<file path="config.mk">
export PLATFORM = asap7
export DESIGN_NAME = multicycle_seq
export DESIGN_NICKNAME = d
export VERILOG_FILES = /design/src/rtl/multicycle_seq.sv
export SDC_FILE = /design/constraint.sdc
export NUM_CORES = 1
export LEC_CHECK = 0
export ABC_AREA = 1
export BUFFER_PORTS_ARGS = -buffer_cell BUFx2_ASAP7_75t_R
export CAP_MARGIN = 5
export CELL_PAD_IN_SITES_DETAIL_PLACEMENT = 0
export CELL_PAD_IN_SITES_GLOBAL_PLACEMENT = 1
export CORE_AREA = 1 1 17.8 9.7
export CORNER = TC
export CTS_BUF_LIST = BUFx8_ASAP7_75t_R BUFx16f_ASAP7_75t_R
export DETAILED_ROUTE_END_ITERATION = 10
export DIE_AREA = 0 0 18.8 10.7
export PLACE_DENSITY = 0.82
export SYNTH_ARGS = -nofsm -noshare
export SYNTH_HDL_FRONTEND = slang
export SYNTH_SLANG_ARGS = --single-unit
export TNS_END_PERCENT = 50
</file>
<file path="constraint.sdc">
# times in ps, capacitances in fF
create_clock -name clk -period 290 [get_ports clk]
set_input_delay 14.5 -clock clk [delete_from_list [all_inputs] [get_ports clk]]
set_output_delay 14.5 -clock clk [all_outputs]
set_load 10 [all_outputs]
</file>
<file path="src/rtl/multicycle_seq.sv">
// Multi-cycle control sequencer for an RV32 core: FETCH/DECODE/EXEC/MEM/WB stepping,
// imem/dmem handshakes, write strobes, retired counter, bus timeout and halt control.
module multicycle_seq #(
   parameter int          TIMEOUT   = 16,
   parameter logic [31:0] NOP_INSTR = 32'h0000_0013
) (
   input  logic        clk,
   input  logic        rst,
   output logic        imem_req,
   input  logic        imem_ack,
   input  logic [31:0] imem_rdata,
   output logic [31:0] ir,
   input  logic        lw_en,
   input  logic        sw_en,
   input  logic        wr_en,
   output logic        dmem_req,
   output logic        dmem_we,
   input  logic        dmem_ack,
   output logic        rf_we,
   output logic        pc_we,
   input  logic        halt_req,
   output logic        halted,
   output logic        fault,
   output logic [31:0] instret
);

   // A zero TIMEOUT still needs a legal one-bit counter; the compare is gated off.
   localparam int WCW = (TIMEOUT > 0) ? $clog2(TIMEOUT + 1) : 1;
   localparam logic [WCW-1:0] LAST_WAIT = WCW'(TIMEOUT - 1);

   typedef enum logic [2:0] {
      S_BOOT, S_FETCH, S_DECODE, S_EXEC, S_MEM, S_WB, S_HALT, S_FAULT
   } state_t;

   state_t           state_reg, state_next;
   logic [WCW-1:0]   wait_cnt_reg, wait_cnt_next;
   logic [31:0]      ir_reg;
   logic [31:0]      instret_reg;
   logic             last_wait;

   assign last_wait = (TIMEOUT != 0) && (wait_cnt_reg == LAST_WAIT);

   // wait_cnt is zero outside FETCH/MEM, so it is already clear on entry to either.
   always_comb begin
      state_next    = state_reg;
      wait_cnt_next = '0;
      case (state_reg)
         S_BOOT:   state_next = S_FETCH;
         S_FETCH: begin
            if (imem_ack)       state_next = S_DECODE;
            else if (last_wait) state_next = S_FAULT;
            else                wait_cnt_next = wait_cnt_reg + 1'b1;
         end
         S_DECODE: state_next = (ir_reg[1:0] != 2'b11) ? S_FAULT : S_EXEC;
         S_EXEC: begin
            if (lw_en && sw_en)      state_next = S_FAULT;
            else if (lw_en || sw_en) state_next = S_MEM;
            else                     state_next = S_WB;
         end
         S_MEM: begin
            if (dmem_ack)       state_next = S_WB;
            else if (last_wait) state_next = S_FAULT;
            else                wait_cnt_next = wait_cnt_reg + 1'b1;
         end
         S_WB:     state_next = halt_req ? S_HALT : S_FETCH;
         S_HALT:   if (!halt_req) state_next = S_FETCH;
         S_FAULT:  state_next = S_FAULT;
         default:  state_next = S_FAULT;
      endcase
   end

   always_ff @(posedge clk) begin
      if (rst) begin
         state_reg    <= S_BOOT;
         wait_cnt_reg <= '0;
         ir_reg       <= NOP_INSTR;
         instret_reg  <= '0;
      end else begin
         state_reg    <= state_next;
         wait_cnt_reg <= wait_cnt_next;
         if (state_reg == S_FETCH && imem_ack) ir_reg <= imem_rdata;
         if (state_reg == S_WB) instret_reg <= instret_reg + 32'd1;
      end
   end

   assign imem_req = (state_reg == S_FETCH);
   assign dmem_req = (state_reg == S_MEM);
   assign dmem_we  = (state_reg == S_MEM) && sw_en;
   assign rf_we    = (state_reg == S_WB) && wr_en && !sw_en;
   assign pc_we    = (state_reg == S_WB);
   assign halted   = (state_reg == S_HALT);
   assign fault    = (state_reg == S_FAULT);
   assign ir       = ir_reg;
   assign instret  = instret_reg;

endmodule

</file>
<file path="asap7_excerpts/config.mk">
# Excerpt of asap7/config.mk
# A value set with ?= is a default, which the design's own settings replace.
export DONT_USE_CELLS          = *x1p*_ASAP7* *xp*_ASAP7*
export DONT_USE_CELLS          += SDF* ICG*
export PLACE_DENSITY ?= 0.60
export MIN_ROUTING_LAYER       ?= M2
export MIN_CLK_ROUTING_LAYER   ?= M4
export MAX_ROUTING_LAYER       ?= M7
</file>
<file path="asap7_excerpts/tech.lef">
# Excerpt of asap7/lef/asap7_tech_1x_201209.lef
LAYER M1
  TYPE ROUTING ;
  DIRECTION VERTICAL ;
  PITCH 0.036 ;
  WIDTH 0.018 ;
END M1
LAYER M2
  TYPE ROUTING ;
  DIRECTION HORIZONTAL ;
  WIDTH 0.018 ;
  PITCH 0.045 0.036 ;
END M2
LAYER M3
  TYPE ROUTING ;
  DIRECTION VERTICAL ;
  PITCH 0.036 ;
  WIDTH 0.018 ;
END M3
LAYER M4
  TYPE ROUTING ;
  DIRECTION HORIZONTAL ;
  PITCH 0.048 ;
  WIDTH 0.024 ;
END M4
LAYER M5
  TYPE ROUTING ;
  DIRECTION VERTICAL ;
  PITCH 0.048 ;
  WIDTH 0.024 ;
END M5
LAYER M6
  TYPE ROUTING ;
  DIRECTION HORIZONTAL ;
  PITCH 0.064 ;
  WIDTH 0.032 ;
END M6
LAYER M7
  TYPE ROUTING ;
  DIRECTION VERTICAL ;
  PITCH 0.064 ;
  WIDTH 0.032 ;
  TYPE ROUTING ;
  DIRECTION VERTICAL ;
END M7
# Excerpt of asap7/lef/asap7sc7p5t_28_R_1x_220121a.lef
SITE asap7sc7p5t
  CLASS CORE ;
  SIZE 0.054 BY 0.270 ;
END asap7sc7p5t
</file>
<file path="asap7_excerpts/setRC.tcl">
# Excerpt of asap7/setRC.tcl
# kohm/um and fF/um, for estimates until the routed wires are extracted.
set_layer_rc -layer M2 -resistance 4.62311E-02 -capacitance 1.84542E-01
set_layer_rc -layer M3 -resistance 3.63251E-02 -capacitance 1.53955E-01
set_layer_rc -layer M4 -resistance 2.03083E-02 -capacitance 1.89434E-01
set_layer_rc -layer M5 -resistance 1.93005E-02 -capacitance 1.71593E-01
set_layer_rc -layer M6 -resistance 1.18619E-02 -capacitance 1.76146E-01
set_layer_rc -layer M7 -resistance 1.25311E-02 -capacitance 1.47030E-01
set_wire_rc -signal -resistance 3.23151E-02 -capacitance 1.73323E-01
set_wire_rc -clock -resistance 5.13971E-02 -capacitance 1.44549E-01
</file>
<file path="asap7_excerpts/cells.lib">
/* Parts of the Liberty data used for synthesis and timing (excerpt, values as in the source).
   Cells: for some kinds of gate, the type with the most total area after synthesis of run 1. It
   also covers part of the worst setup path after synthesis of run 1. Some of that path's arcs have
   their delay table, with only the index points near the path's slews and loads. Units and nominal
   conditions, the same in each file, are given once. Other cells, attributes and tables are
   omitted. */
/* asap7/lib/NLDM/asap7sc7p5t_OA_RVT_TT_nldm_211120.lib.gz */
library (asap7sc7p5t_OA_RVT_TT_nldm_211120) {
  delay_model : table_lookup;
  capacitive_load_unit (1,ff);
  leakage_power_unit : "1pW";
  time_unit : "1ps";
  voltage_unit : "1V";
  nom_temperature : 25;
  nom_voltage : 0.7;
  operating_conditions (PVT_0P7V_25C) {
    process : 1;
    temperature : 25;
    voltage : 0.7;
  }
  cell (OA21x2_ASAP7_75t_R) {
    area : 0.10206;
    leakage_power () {
      value : 177.822;
    }
    pin (Y) {
      direction : output;
      function : "(A1 * B) + (A2 * B)";
    }
    pin (A1) {
      direction : input;
      capacitance : 0.554684;
    }
    pin (A2) {
      direction : input;
      capacitance : 0.584891;
    }
    pin (B) {
      direction : input;
      capacitance : 0.572654;
    }
  }
}
/* asap7/lib/NLDM/asap7sc7p5t_SEQ_RVT_TT_nldm_220123.lib */
library (asap7sc7p5t_SEQ_RVT_TT_nldm_220123) {
  lu_table_template (delay_template_7x7) {
    variable_1 : input_net_transition;
    variable_2 : total_output_net_capacitance;
  }
  cell (DFFHQNx1_ASAP7_75t_R) {
    area : 0.2916;
    leakage_power () {
      value : 229.737;
    }
    pin (QN) {
      direction : output;
      function : "IQN";
      timing () {
        related_pin : "CLK";
        timing_sense : non_unate;
        timing_type : rising_edge;
        cell_rise (delay_template_7x7) {
          index_1 ("5, 10, 20");
          index_2 ("1.44, 2.88, 5.76");
          values ( \
            "51.7585, 59.6949, 73.0025", \
            "53.4897, 61.4278, 74.7336", \
            "56.7494, 64.6866, 77.9935" \
          );
        }
      }
    }
    pin (CLK) {
      direction : input;
      capacitance : 0.474736;
    }
    pin (D) {
      direction : input;
      capacitance : 0.558822;
    }
    ff (IQN,IQNN) {
      clocked_on : "CLK";
      next_state : "!D";
    }
  }
}
/* asap7/lib/NLDM/asap7sc7p5t_SIMPLE_RVT_TT_nldm_211120.lib.gz */
library (asap7sc7p5t_SIMPLE_RVT_TT_nldm_211120) {
  lu_table_template (delay_template_7x7_x1) {
    variable_1 : input_net_transition;
    variable_2 : total_output_net_capacitance;
  }
  cell (AND2x2_ASAP7_75t_R) {
    area : 0.08748;
    pin (Y) {
      direction : output;
      function : "(A * B)";
      timing () {
        related_pin : "B";
        timing_sense : positive_unate;
        timing_type : combinational;
        cell_fall (delay_template_7x7_x1) {
          index_1 ("5, 10, 20");
          index_2 ("1.44, 2.88");
          values ( \
            "19.0076, 22.1021", \
            "20.6979, 23.8095", \
            "24.3725, 27.4639" \
          );
        }
      }
    }
    pin (A) {
      direction : input;
      capacitance : 0.483326;
    }
    pin (B) {
      direction : input;
      capacitance : 0.526322;
    }
  }
  cell (AND2x4_ASAP7_75t_R) {
    area : 0.1458;
    pin (Y) {
      direction : output;
      function : "(A * B)";
      timing () {
        related_pin : "B";
        timing_sense : positive_unate;
        timing_type : combinational;
        cell_fall (delay_template_7x7_x1) {
          index_1 ("20, 40, 80");
          index_2 ("2.88, 5.76, 11.52");
          values ( \
            "23.5853, 26.6441, 31.7598", \
            "29.9107, 33.0329, 38.357", \
            "38.7101, 42.114, 47.6299" \
          );
        }
      }
    }
    pin (A) {
      direction : input;
      capacitance : 1.02282;
    }
    pin (B) {
      direction : input;
      capacitance : 0.986417;
    }
  }
  cell (NAND2x2_ASAP7_75t_R) {
    area : 0.1458;
    pin (Y) {
      direction : output;
      function : "(!A) + (!B)";
      timing () {
        related_pin : "B";
        timing_sense : negative_unate;
        timing_type : combinational;
        cell_rise (delay_template_7x7_x1) {
          index_1 ("10, 20, 40");
          index_2 ("1.44, 2.88, 5.76, 11.52, 23.04");
          values ( \
            "10.295, 13.3457, 19.2224, 30.8196, 53.7091", \
            "13.4508, 16.9193, 22.8014, 34.3481, 57.3793", \
            "17.9853, 22.6464, 30.0821, 42.0118, 64.8345" \
          );
        }
      }
    }
    pin (A) {
      direction : input;
      capacitance : 1.92205;
    }
    pin (B) {
      direction : input;
      capacitance : 2.03952;
    }
  }
  cell (NOR2x1_ASAP7_75t_R) {
    area : 0.08748;
    leakage_power () {
      value : 82.0628;
    }
    pin (Y) {
      direction : output;
      function : "(!A * !B)";
    }
    pin (A) {
      direction : input;
      capacitance : 1.00136;
    }
    pin (B) {
      direction : input;
      capacitance : 1.01718;
    }
  }
  cell (NOR2x2_ASAP7_75t_R) {
    area : 0.1458;
    pin (Y) {
      direction : output;
      function : "(!A * !B)";
      timing () {
        related_pin : "A";
        timing_sense : negative_unate;
        timing_type : combinational;
        cell_rise (delay_template_7x7_x1) {
          index_1 ("5, 10, 20");
          index_2 ("1.44, 2.88");
          values ( \
            "9.42473, 12.3153", \
            "10.9319, 13.8412", \
            "13.3093, 16.5588" \
          );
        }
        cell_fall (delay_template_7x7_x1) {
          index_1 ("40, 80");
          index_2 ("5.76, 11.52");
          values ( \
            "27.9938, 37.7915", \
            "37.7358, 50.7992" \
          );
        }
      }
      timing () {
        related_pin : "B";
        timing_sense : negative_unate;
        timing_type : combinational;
        cell_fall (delay_template_7x7_x1) {
          index_1 ("40, 80");
          index_2 ("1.44, 2.88, 5.76");
          values ( \
            "15.4181, 19.7415, 26.3428", \
            "20.3562, 26.1443, 35.2838" \
          );
        }
      }
    }
    pin (A) {
      direction : input;
      capacitance : 1.93079;
    }
    pin (B) {
      direction : input;
      capacitance : 2.05083;
    }
  }
}
</file>
=== Yosys cells after proc, flatten, opt, wreduce, memory -nomap -nowiden ===
Cells that the tools add are included.

* Flip-flop bits (word level): 72
* Input bits: 40

* Reduce and logical (&&, ||, !) cells: 8
* Equality and inequality tests: 10
* Mux-type cells: 13
* Add/sub/neg operators: 2

{| class="wikitable"
|+ Operators with widths
! cell !! count
|-
| $add 32x1->32 const B || 1
|-
| $pmux 3 s8 || 1
|-
| $mux 3 || 6
|-
| $mux 5 || 3
|-
| $eq 3x3->1 const B || 4
|-
| $pmux 5 s2 || 1
|-
| $eq 3x2->1 const B || 2
|-
| $add 5x1->5 const B || 1
|-
| $eq 5x4->1 const B || 1
|-
| $logic_and 1x1->1 || 5
|-
| $ne 2x2->1 const B || 2
|-
| $eq 3x1->1 const B || 1
|-
| $logic_not 3->1 || 1
|-
| $mux 2 || 1
|-
| $logic_not 1->1 || 1
|-
| $logic_or 1x1->1 || 1
|-
| $mux 1 || 1
|}

=== Depth between registers and ports, before layout ===
Gate-level depths: netlist of run 1.

* Depth in word-level cells: 4
* Gate-level depth with buffers: 9

=== Worst setup path before layout of run 1 ===
OpenSTA, ideal clock, no wires.

* Path kind: flip-flop to flip-flop
* From: register state_reg[0]
* To: register instret_reg[29], in the netlist instret[29]
* Period minus slack after synthesis: 273.5 ps
* Arrival: 252.9 ps
* Cell stages (with the launch flop): 9
* Path slack: 16.5 ps
* Cells stage by stage: DFFHQNx1 -> NOR2x2 -> NAND2x2 -> NOR2x2 -> AND2x4 -> NAND2x2 -> NOR2x1 -> AND2x2 -> NOR2x2

* Cells in the longest elaborated chain, start to end: 1

{| class="wikitable"
|+ Ends and longest elaborated chain
! what !! RTL line !! RTL
|-
| from (decl) || 35 || <nowiki>state_t state_reg, state_next;</nowiki>
|-
| from (signal assigned) || 79 || <nowiki>state_reg <= state_next;</nowiki>
|-
| $eq 3x3->1 || 82 || <nowiki>if (state_reg == S_WB) instret_reg <= instret_reg + 32'd1;</nowiki>
|-
| to (signal assigned) || 82 ||
|-
| to (decl) || 38 || <nowiki>logic [31:0] instret_reg;</nowiki>
|}

Every way passes these cells.
A chain may end at the register's enable or synchronous reset.

=== Final worst setup path of run 1 ===
* From: register state_reg[2]
* To: output dmem_we

* Cells in the longest elaborated chain, start to end: 2

{| class="wikitable"
|+ Ends and longest elaborated chain
! what !! RTL line !! RTL
|-
| $eq 3x3->1 || 88 || <nowiki>assign dmem_we = (state_reg == S_MEM) && sw_en;</nowiki>
|-
| $logic_and 1x1->1 || 88 ||
|-
| to (decl) || 17 || <nowiki>output logic dmem_we,</nowiki>
|}

Every way passes these cells.

=== The excerpt's cells in the synthesized netlist of run 1 ===
{| class="wikitable"
|+ Instances and area
! cell type !! count !! area (um^2)
|-
| DFFHQNx1 || 72 || 20.995
|-
| OA21x2 || 68 || 6.940
|-
| NOR2x1 || 67 || 5.861
|-
| AND2x2 || 21 || 1.837
|-
| NAND2x2 || 5 || 0.729
|-
| NOR2x2 || 4 || 0.583
|-
| AND2x4 || 2 || 0.292
|-
| other types (23) || 254 || 21.199
|-
| total || 493 || 58.437
|}

=== Cell delays on the worst setup path before layout of run 1 ===
OpenSTA, ideal clock, no wires.

* Path kind: flip-flop to flip-flop
* Clock arrival at the launching flip-flop: 0.0 ps

{| class="wikitable"
|+ Arcs
! cell type !! pins !! edges !! slew at the input (ps) !! fanout !! load capacitance (fF) !! cell delay (ps) !! output arrival (ps)
|-
| DFFHQNx1 || CLK->QN || rise->rise || 0.0 || 5 || 4.77 || 66.7 || 66.7
|-
| NOR2x2 || B->Y || rise->fall || 52.6 || 3 || 3.82 || 24.2 || 90.8
|-
| NAND2x2 || B->Y || fall->rise || 26.4 || 9 || 11.29 || 36.3 || 127.2
|-
| NOR2x2 || A->Y || rise->fall || 60.4 || 6 || 6.37 || 34.2 || 161.4
|-
| AND2x4 || B->Y || fall->fall || 37.4 || 3 || 3.54 || 29.8 || 191.2
|-
| NAND2x2 || B->Y || fall->rise || 13.6 || 2 || 2.01 || 12.7 || 203.8
|-
| NOR2x1 || B->Y || rise->fall || 19.1 || 2 || 1.48 || 14.7 || 218.5
|-
| AND2x2 || B->Y || fall->fall || 16.7 || 1 || 1.93 || 24.2 || 242.7
|-
| NOR2x2 || A->Y || fall->rise || 14.4 || 1 || 0.56 || 10.1 || 252.9
|}

* Arrival: 252.9 ps
* Required time: 269.4 ps
* Path slack: 16.5 ps

==> results.md, run 1 <==
- Post-layout util: 0.5230
- Violation count after the first detailed-route iteration: 108
- Share of the synthesized area in the top cell type: 0.3593
- CP Class: register to primary output
- Placed cells: 660
- Switching pwr: 0.0004411 W
- Vertical extent of the die: 10.70 um
- Max-slew violations: 0
- Number of H-tree levels: 3
- Run status: complete, no violations
- Stage delay of the slowest cell on the critical path: 54 ps
- Total power of the final layout: 0.001101 W
- Async S/R FF share, synth: 0
- Part of the Yosys area used for sequential elements: 0.3593
- Part of the power in registers: 0.360
- Ratio of routed vias to standard cells: 6.354
- Internal power: 0.0006601 W
- Net count after synthesis: 533
- Post-synthesis cell type with the largest combined area: DFFHQNx1
- CTS Buf Count: 9
- Yosys warning total: 1
- Effective utilization at floorplan: 0.4171
- Final-report setup violation count: 0
- Clock slew at reported path FFs: 17 ps
- Total DRC errors in the routed layout: 0
- Count of different cell masters after synthesis: 30
- Sum of overflow across all layers after global routing: 0
- Last element of the critical path: dmem_we
- Width of the die: 18.80 um
- Endpoint of the worst register-to-register path: instret[25]
- Startpoint type of the worst setup path: register
- Share of layout cells above drive strength 1: 0.4429
- Io pins: 111
- RD Place Congestion: 0.5742
- Source-to-sink clock delay at the later pin of the worst-skew pair: 55 ps
- Worst slew pin tran: 79.14 ps
- Final period utilization: 0.9669
- Share of power burned in combinational logic: 0.404
- CTS tree: done
- Count of antenna diodes in the layout: 0
- Vias in the first global route: 4314
- Most repeated cell in the gate-level netlist after synthesis: INVx1
- Cell chosen for the clock root: BUFx8
- Most frequent cell on the critical path: BUFx3
- Data required, critical path: 276 ps
- Number of register bits inferred by synthesis: 72
- Launching point of the worst reg2reg path: state_reg[0]
- Leading cell types by count after synthesis: 86 x INVx1, 72 x DFFHQNx1, 68 x OA21x2
- Post-DP HPWL: 981.9 um
- Clk buf depth: 2
- Max-capacitance violation count: 0
- Mapped cell area: 58.44 sq um
- Syn avg cell area: 0.1185 sq um
- Core box area: 140.1 sq um
- Drt wl/cell: 1.777 um
- Slew headroom: 0.7527
- Fin nets: 683
- I/O Buffers: 110
- Critical path arrival: 266 ps
- Cell Count, Final, Fillers Out: 710
- Largest cells by area after synthesis: DFFHQNx1 36%, OA21x2 12%, NOR2x1 10%
- Number of placement rows: 31
- WL final: 1262 um
- Max VDD drop: 3.262 mV
- P&R area growth vs syn: 25.40%
- Final critical path time including I/O delays and setup: 280.4 ps
- Type of the tightest min-delay check: primary input to register
- Global-route wire length before repair: 2013 um
- Area of the die: 201.2 sq um
- Switching share of power: 0.4005
- Overall Global Routing Usage: 0.07972
- Fmax: 3566 MHz
- Worst setup path startpoint: state_reg[2]
- Total number of clock tree sinks: 72
- Mapped Cells: 493
- Top flip-flop cell by instance count after synthesis: DFFHQNx1
- Final setup TNS: 0 ps
- Worst path cell trace: BUFx3 -> INVx1 -> AND3x1 -> BUFx3 -> AND2x2 -> BUFx3
- Crit path max-delay cell type: DFFHQNx1
- Worst-case reg-to-reg path depth: 9
- Flop-to-flop setup slack: 10 ps
- Worst setup EP type: primary output
- Antenna violation net count after detailed routing: 0
- Leakage power figure: 66.85 nW
- 1st-pass router iterations: 4
- Total power divided by cell area: 15030 mW/mm^2
- Number of hold-slack violations in the final timing report: 0
- Fraction of power consumed by the clock network: 0.235
- Max Fanout on Critical Path: 5
- Clock tree skew after final layout: 3.494 ps
- Unrepaired setup endpoints after global routing: no
- Pin count of the biggest net entering global routing: 34
- Vias after detailed routing: 4511
what timing repair did:
action	4_1_cts	5_1_grt
setup buffers	1	0
setup endpoints to repair	1	0
endpoints found under the hold margin	33	0
hold buffers	33	0
resized for setup	1	0
area by class of cell:
cell class / count / area, sq um
Clock buffer: 10 / 1.750
Tap cell: 62 / 1.808
Clock inverter: 6 / 0.8311
Fill cell: 802 / 66.83
Sequential cell: 72 / 21.00
Timing Repair Buffer: 157 / 11.84
Multi-Input combinational cell: 314 / 32.06
Inverter: 89 / 3.995
power groups by stage:
stage / combinational [W] / clock, W / sequential, W
after floorplan: 0.000354 / 0 / 0.000408
after global placement: 0.000436 / 0 / 0.000408
after detailed placement: 0.000436 / 0 / 0.000409
after CTS: 0.000447 / 0.000262 / 0.000397
after global routing: 0.000461 / 0.000271 / 0.000398
final: 0.000445 / 0.000259 / 0.000397
critical path, delay by kind of cell (launching register included):
family | cells | cell delay, ps
buf+inv | 4 | 97
flops | 1 | 54
simple gates | 2 | 59
per-stage QoR:
stage                     instance area, sq um  hold slack, ps  worst slack, ps
after floorplan                          58.44           23.73            16.53
after global placement                   68.19           55.76            17.15
after detailed placement                 68.19           56.02            12.92
after CTS                                73.28           6.872            9.960
after global routing                     73.28           8.130            1.187
final                                    73.28           8.203            9.606
layer usage:
metal / share of wire / track usage / vias up / wire length (um)
M1: - / - / 1855 / -
M2: 0.40 / 0.1718 / 2340 / 509
M3: 0.47 / 0.1571 / 238 / 589
M4: 0.080 / 0.03142 / 78 / 101
M5: 0.048 / 0.02869 / 0 / 61
M6: 0 / 0 / 0 / 0
M7: 0 / 0 / - / 0
how the worst min path moves through the flow:
| stage | start | end | depth (start not counted) |
|---|---|---|---|
| after floorplan | rst | instret[0] | 2 |
| after detailed placement | imem_rdata[4] | ir[4] | 3 |
| after global routing | rst | state_reg[2] | 3 |
| after global placement | imem_rdata[4] | ir[4] | 3 |
| final | rst | state_reg[1] | 3 |
| after CTS | rst | instret[11] | 4 |
cells in the final DEF (no fill, tap or decap), drive strengths merged, types with 8 or more instances in the layout:
master | Yosys | routed
NOR2 | 71 | 71
NAND2 | 49 | 49
NAND3 | 10 | 10
AND3 | 20 | 20
BUF | 18 | 167
AOI21 | 12 | 12
AO21 | 14 | 14
NOR3 | 8 | 8
OA21 | 68 | 68
AND2 | 23 | 23
OAI21 | 19 | 19
INV | 89 | 94
DFFHQN | 72 | 72
kinds of logic (layout without fill, tap and decap cells):
logic type | after synthesis | in the layout | share of synthesized area
AO/OA/AOI/OAI | 119 | 119 | 0.2151
buffers and inverters | 107 | 262 | 0.09207
XOR/XNOR | 3 | 3 | 0.008234
AND/OR/NAND/NOR | 192 | 192 | 0.3253
flip-flops | 72 | 72 | 0.3593
No activity file was read; power rests on OpenSTA's default activity.
==> run 2: changes to the inputs <==
CELL_PAD_IN_SITES_DETAIL_PLACEMENT = 1   (was 0)
CORE_AREA = 1 1 12.9 13.1   (was 1 1 17.8 9.7)
DIE_AREA = 0 0 13.9 14.1   (was 0 0 18.8 10.7)
PLACE_DENSITY = 0.83   (was 0.82)
==> run 2 against run 1 <==
Routed wire length grew 12%; setup slack improved by 1.0 ps; hold slack worse by 5.5 ps; non-clock buffer count decreased by 2; largest power group unchanged; flip-flop and latch count unchanged; critical path depth stayed put.
==> results.md, run 2 (synthesis gave the netlist of run 1 again) <==
- Run status: complete, no violations
- Final-report setup violation count: 0
- Stage delay of the slowest cell on the critical path: 67 ps
- Total DRC errors in the routed layout: 0
- Total power of the final layout: 0.001130 W
- Fraction of power consumed by the clock network: 0.256
- Sum of overflow across all layers after global routing: 0
- Leakage power figure: 66.92 nW
- I/O Buffers: 110
- Pin count of the biggest net entering global routing: 28
- Part of the power in registers: 0.354
- Internal power: 0.0006871 W
- CTS tree: done
- Footprint of the multi-input gates: 32.06 sq um
- Post-layout util: 0.5274
- Crit path max-delay cell type: DFFHQNx1
- Overall Global Routing Usage: 0.09142
- Switching share of power: 0.3917
- P&R area growth vs syn: 26.80%
- RD Place Congestion: 0.5588
- Placed cells: 683
- Area of the die: 196.0 sq um
- Number of hold-slack violations in the final timing report: 0
- Total number of clock tree sinks: 72
- Pre-CTS setup slack: 11.49 ps
- Fmax: 3580 MHz
- Worst path cell trace: BUFx3 -> AND3x1 -> NAND2x2 -> BUFx3 -> OA21x2 -> OA21x2
- Vias after detailed routing: 4631
- Critical path arrival: 322 ps
- Final critical path time including I/O delays and setup: 279.4 ps
- Type of the tightest min-delay check: primary input to register
- Antenna violation net count after detailed routing: 0
- Number of placement rows: 44
- Worst setup EP type: register
- Commonest cells after routing, fill and taps aside: 142 x BUFx2, 85 x INVx1, 71 x DFFHQNx1
- Io pins: 111
- WL final: 1408 um
- Vertical extent of the die: 14.10 um
- Worst slew pin tran: 89.16 ps
- Slew headroom: 0.7214
- Post-DP HPWL: 1095 um
- Startpoint type of the worst setup path: register
- Sequential standard cell area: 21.01 sq um
- Effective utilization at floorplan: 0.4159
- Cell chosen for the clock root: BUFx8
- Total power divided by cell area: 15250 mW/mm^2
- Drt wl/cell: 1.918 um
- Width of the die: 13.90 um
- Switching pwr: 0.0004425 W
- Max-capacitance violation count: 0
- Final setup TNS: 0 ps
- Core box area: 140.5 sq um
- Filler cell count: 1048
- Max VDD drop: 3.971 mV
- Clock tree skew after final layout: 3.386 ps
- Violation count after the first detailed-route iteration: 62
- Min setup slack post-route: 10.64 ps
- Cell Count, Final, Fillers Out: 734
- CTS Buf Count: 9
- Max-slew violations: 0
- Max Fanout on Critical Path: 27
- Count of antenna diodes in the layout: 0
- Share of layout cells above drive strength 1: 0.4427
- Fin nets: 681
- Number of H-tree levels: 3
- Ratio of routed vias to standard cells: 6.309
- 1st-pass router iterations: 2
- Unrepaired setup endpoints after global routing: no
- Clk buf depth: 2
- CP Class: register to register
- Clock slew at reported path FFs: 17 ps
- Most common cell after layout, fill and taps aside: BUFx2
- Data required, critical path: 333 ps
- Share of power burned in combinational logic: 0.390
- Vias in the first global route: 4680
- Final period utilization: 0.9633
- Source-to-sink clock delay at the later pin of the worst-skew pair: 55 ps
- Global-route wire length before repair: 2257 um
## run 2: cell count changes in the layout (fill, tap and decap cells not counted), sizes merged
cell  before  now
BUF      167  166
INV       94   93
## run 2: power groups by stage
stage	logic, W	clock network (W)	registers (W)
2_1_floorplan	0.000354	0	0.000408
3_3_place_gp	0.000425	0	0.000410
3_5_place_dp	0.000429	0	0.000411
4_1_cts	0.000438	0.000292	0.000400
5_1_grt	0.000455	0.000301	0.000402
6_report	0.000441	0.000289	0.000400
## run 2: repair_timing
item / in CTS / in global routing
endpoints found under the setup margin: 0 / 4
setup buffers: 0 / 3
hold buffers: 32 / 0
gates resized for setup: 0 / 1
hold endpoints to repair: 32 / 0
## run 2: final timing paths
kind | slack [ps] | cells after the start | from | endpoint
worst max-delay path | 11 | 6 | state_reg[2] | ir[14]
worst min-delay path | 3 | 4 | halt_req | state_reg[0]
worst max register to register | 11 | 6 | state_reg[2] | ir[14]
worst min register to register | 63 | 2 | wait_cnt_reg[4] | wait_cnt_reg[4]
## run 2: final cells by class
class,count,area share
flip-flops and latches,72,0.2835
multi-input cells,314,0.4327
well taps,88,0.03463
inverters,89,0.05392
clock buffers,11,0.02991
repair buffers,155,0.1558
clock inverters,5,0.009445
## run 2: routing by layer
metal / up-vias / GRT usage / routed length [um]
M1: 1851 / - / -
M7: - / 0 / 0
M2: 2476 / 0.1807 / 528
M3: 230 / 0.1905 / 699
M4: 74 / 0.03703 / 120
M6: 0 / 0 / 0
M5: 0 / 0.03686 / 60
## run 2: per-stage QoR
stage | hold slack [ps] | area, sq um
2_1_floorplan | 23.73 | 58.44
3_3_place_gp | 56.25 | 68.57
3_5_place_dp | 56.73 | 68.57
4_1_cts | 0.4606 | 73.82
5_1_grt | 1.261 | 74.10
6_report | 2.687 | 74.10
## run 2: worst max-delay path: cells and delay by family (launching register included)
family          cells  cell delay (ps)
flops               1               67
compound gates      2               57
buf+inv             2               76
simple gates        2               60
==> run 3: changes to the inputs <==
ABC_AREA = not set   (was 1)
CELL_PAD_IN_SITES_DETAIL_PLACEMENT = 0   (was 1)
CORE_AREA = 1 1 12.2 12.4   (was 1 1 12.9 13.1)
CTS_CLUSTER_SIZE = 16   (was not set)
DIE_AREA = 0 0 13.2 13.4   (was 0 0 13.9 14.1)
PLACE_DENSITY = 0.82   (was 0.83)
==> run 3 against run 2 <==
Utilization grew 1.8 points; cell area shrank 9.3%; power shrank 32%; hold slack gained 1.7 ps; fmax shrank 2.3%; synthesized area shrank 14%; clock-buffer cell count grew 1; clock power shrank 11%; synthesized cell count shrank 18%; critical endpoint is now instret[11].
==> results.md, run 3 <==
- 1st-pass router iterations: 4
- Clock tree skew after final layout: 3.357 ps
- Final period utilization: 0.9856
- Commonest cells after routing, fill and taps aside: 141 x BUFx2, 72 x DFFHQNx1, 71 x INVx1
- Fin nets: 613
- Cell chosen for the clock root: BUFx8
- Launching point of the worst reg2reg path: instret[3]
- Fmax: 3499 MHz
- Mapped Cells: 404
- Yosys warning total: 1
- Number of placement rows: 41
- Violation count after the first detailed-route iteration: 55
- Critical path arrival: 326 ps
- Final setup TNS: 0 ps
- Number of hold-slack violations in the final timing report: 0
- Worst slew pin tran: 87.55 ps
- Effective utilization at floorplan: 0.4075
- Post-layout util: 0.5457
- Final-report setup violation count: 0
- CP Class: register to register
- Width of the die: 13.20 um
- Io pins: 111
- CTS Buf Count: 9
- Amount of wire on M3 after detailed routing: 523 um
- Pin count of the biggest net entering global routing: 34
- Vertical extent of the die: 13.40 um
- WL final: 1123 um
- Total power divided by cell area: 11490 mW/mm^2
- Max-slew violations: 0
- Source-to-sink clock delay at the later pin of the worst-skew pair: 53 ps
- Leading cell types by count after synthesis: 73 x INVx1, 72 x DFFHQNx1, 40 x AO21x1
- Worst setup EP type: register
- Unrepaired setup endpoints after global routing: yes
- Max Fanout on Critical Path: 9
- Cell area after placement: 61.72 sq um
- Global-route wire length before repair: 1788 um
- Sum of overflow across all layers after global routing: 0
- Share of the synthesized area in the top cell type: 0.4184
- Last element of the critical path: instret[11]
- Data required, critical path: 330 ps
- Share of layout cells above drive strength 1: 0.4818
- Type of the tightest min-delay check: primary input to register
- M4 routed WL: 139 um
- Max VDD drop: 6.588 mV
- Part of the Yosys area used for sequential elements: 0.4184
- RD Place Congestion: 0.5418
- Post-DP HPWL: 822 um
- I/O Buffers: 110
- Part of the power in registers: 0.425
- Run status: complete, no violations
- CTS tree: done
- Overall Global Routing Usage: 0.07738
- Startpoint type of the worst setup path: register
- Switching share of power: 0.2907
- Internal power: 0.0005475 W
- Most repeated cell in the gate-level netlist after synthesis: INVx1
- Clock slew at reported path FFs: 15 ps
- Total DRC errors in the routed layout: 0
- Core box area: 123.1 sq um
- Max-capacitance violation count: 0
- Count of different cell masters after synthesis: 28
- Vias in the first global route: 4014
- Antenna violation net count after detailed routing: 0
- P&R area growth vs syn: 33.91%
- Fraction of power consumed by the clock network: 0.332
- Filler cell count: 641
- Top flip-flop cell by instance count after synthesis: DFFHQNx1
- Worst setup path startpoint: instret[3]
- Vias after detailed routing: 4256
- Number of register bits inferred by synthesis: 72
- Syn avg cell area: 0.1242 sq um
- Share of power burned in combinational logic: 0.243
- Largest cells by area after synthesis: DFFHQNx1 42%, AO21x1 7.0%, OA211x2 7.0%
- Area of the die: 176.9 sq um
- Count of antenna diodes in the layout: 0
- Wl on M2: 405 um
- Final critical path time including I/O delays and setup: 285.8 ps
- Post-route cell area: 67.20 sq um
- Flop-to-flop setup slack: 4 ps
- Ratio of routed vias to standard cells: 6.458
- Clk buf depth: 2
- Mapped cell area: 50.18 sq um
- Number of H-tree levels: 3
- Slew headroom: 0.7264
- Drt wl/cell: 1.704 um
- Endpoint of the worst register-to-register path: instret[11]
- Worst-case reg-to-reg path depth: 6
- Post-synthesis cell type with the largest combined area: DFFHQNx1
- Startpoint of the lowest-slack hold path: imem_rdata[1]
- Worst Hold Margin: 4.341 ps
- Net count after synthesis: 444
- Async S/R FF share, synth: 0
- Most common cell after layout, fill and taps aside: BUFx2
- Total number of clock tree sinks: 72
- Leakage power figure: 68.74 nW
- Switching pwr: 0.0002244 W
run 3: cell types whose count changed in the layout (fill, tap and decap cells not counted), moves of 14 or more:
cell / previous run / this run
AO21x1: 14 / 40
OA211x2: 4 / 30
INVx1: 85 / 71
OA21x2: 68 / 3
NOR2x1: 67 / 0
OR3x1: 2 / 33
BUFx3: 12 / 39
NAND2x1: 44 / 10
run 3: area by class of cell:
type                    instances  area, sq um  area share
clock buffers                  12        2.245     0.03341
multi-input cells             233        24.03      0.3576
flip-flops and latches         72        21.00      0.3124
inverters                      74        3.310     0.04925
clock inverters                 3       0.1604    0.002387
well taps                      82        2.391     0.03558
repair buffers                183        14.07      0.2094
run 3: logic make-up (layout without fill, tap and decap cells):
group / count (synthesis) / after routing / share of synthesized area
AOI/OAI and AO/OA: 100 / 100 / 0.2118
and+or+nand+nor: 118 / 118 / 0.2176
buffers and inverters: 99 / 272 / 0.1031
xor gates and xnor gates: 15 / 15 / 0.04910
DFF: 72 / 72 / 0.4184
run 3: power by group through the flow:
stage | sequential, W | clock, W | combinational (W)
floorplan | 0.000336 | 0 | 0.000143
global placement | 0.000337 | 0 | 0.000175
detailed placement | 0.000338 | 0 | 0.000176
CTS | 0.000328 | 0.000260 | 0.000186
global route | 0.000328 | 0.000271 | 0.000194
finish | 0.000328 | 0.000256 | 0.000188
run 3: worst min path at each step:
stage	endpoint	slack [ps]	depth (start not counted)
after floorplan	state_reg[0]	30	2
after global placement	ir[5]	50	2
after detailed placement	ir[26]	50	2
after CTS	state_reg[0]	0.4	3
after global routing	ir[1]	2	3
final	ir[1]	4	3
run 3: worst max-delay path, stage by stage, from the launching register on:
cell	delay [ps]
DFFHQNx1	54
OR4x1	41
OR4x2	54
BUFx6f	26
OR5x1	48
XNOR2x2	30
AND2x2	19
run 3: timing repair:
action                                  CTS  global route
pin swaps                                 0             2
endpoints found under the hold margin    35             1
setup buffers                             1             5
gates resized for setup                   4             5
endpoints found under the setup margin    2            12
gates cloned                              0             1
hold buffers                             31             1
run 3: stage by stage:
| step | total power, W | setup slack, ps | instances |
|---|---|---|---|
| final | 0.0007720 | 4.164 | 659 |
| after floorplan | 0.0004792 | -1.182 | 404 |
| after global placement | 0.0005125 | 4.909 | 605 |
| after global routing | 0.0007927 | -0.6577 | 659 |
| after detailed placement | 0.0005134 | -1.153 | 605 |
| after CTS | 0.0007742 | 0.1643 | 652 |
run 3: per-layer routing:
layer | part of all wire | GRT usage
M2 | 0.36 | 0.1525
M3 | 0.47 | 0.1521
M4 | 0.12 | 0.04765
M5 | 0.047 | 0.02858
M6 | 0 | 0
M7 | 0.00089 | 0
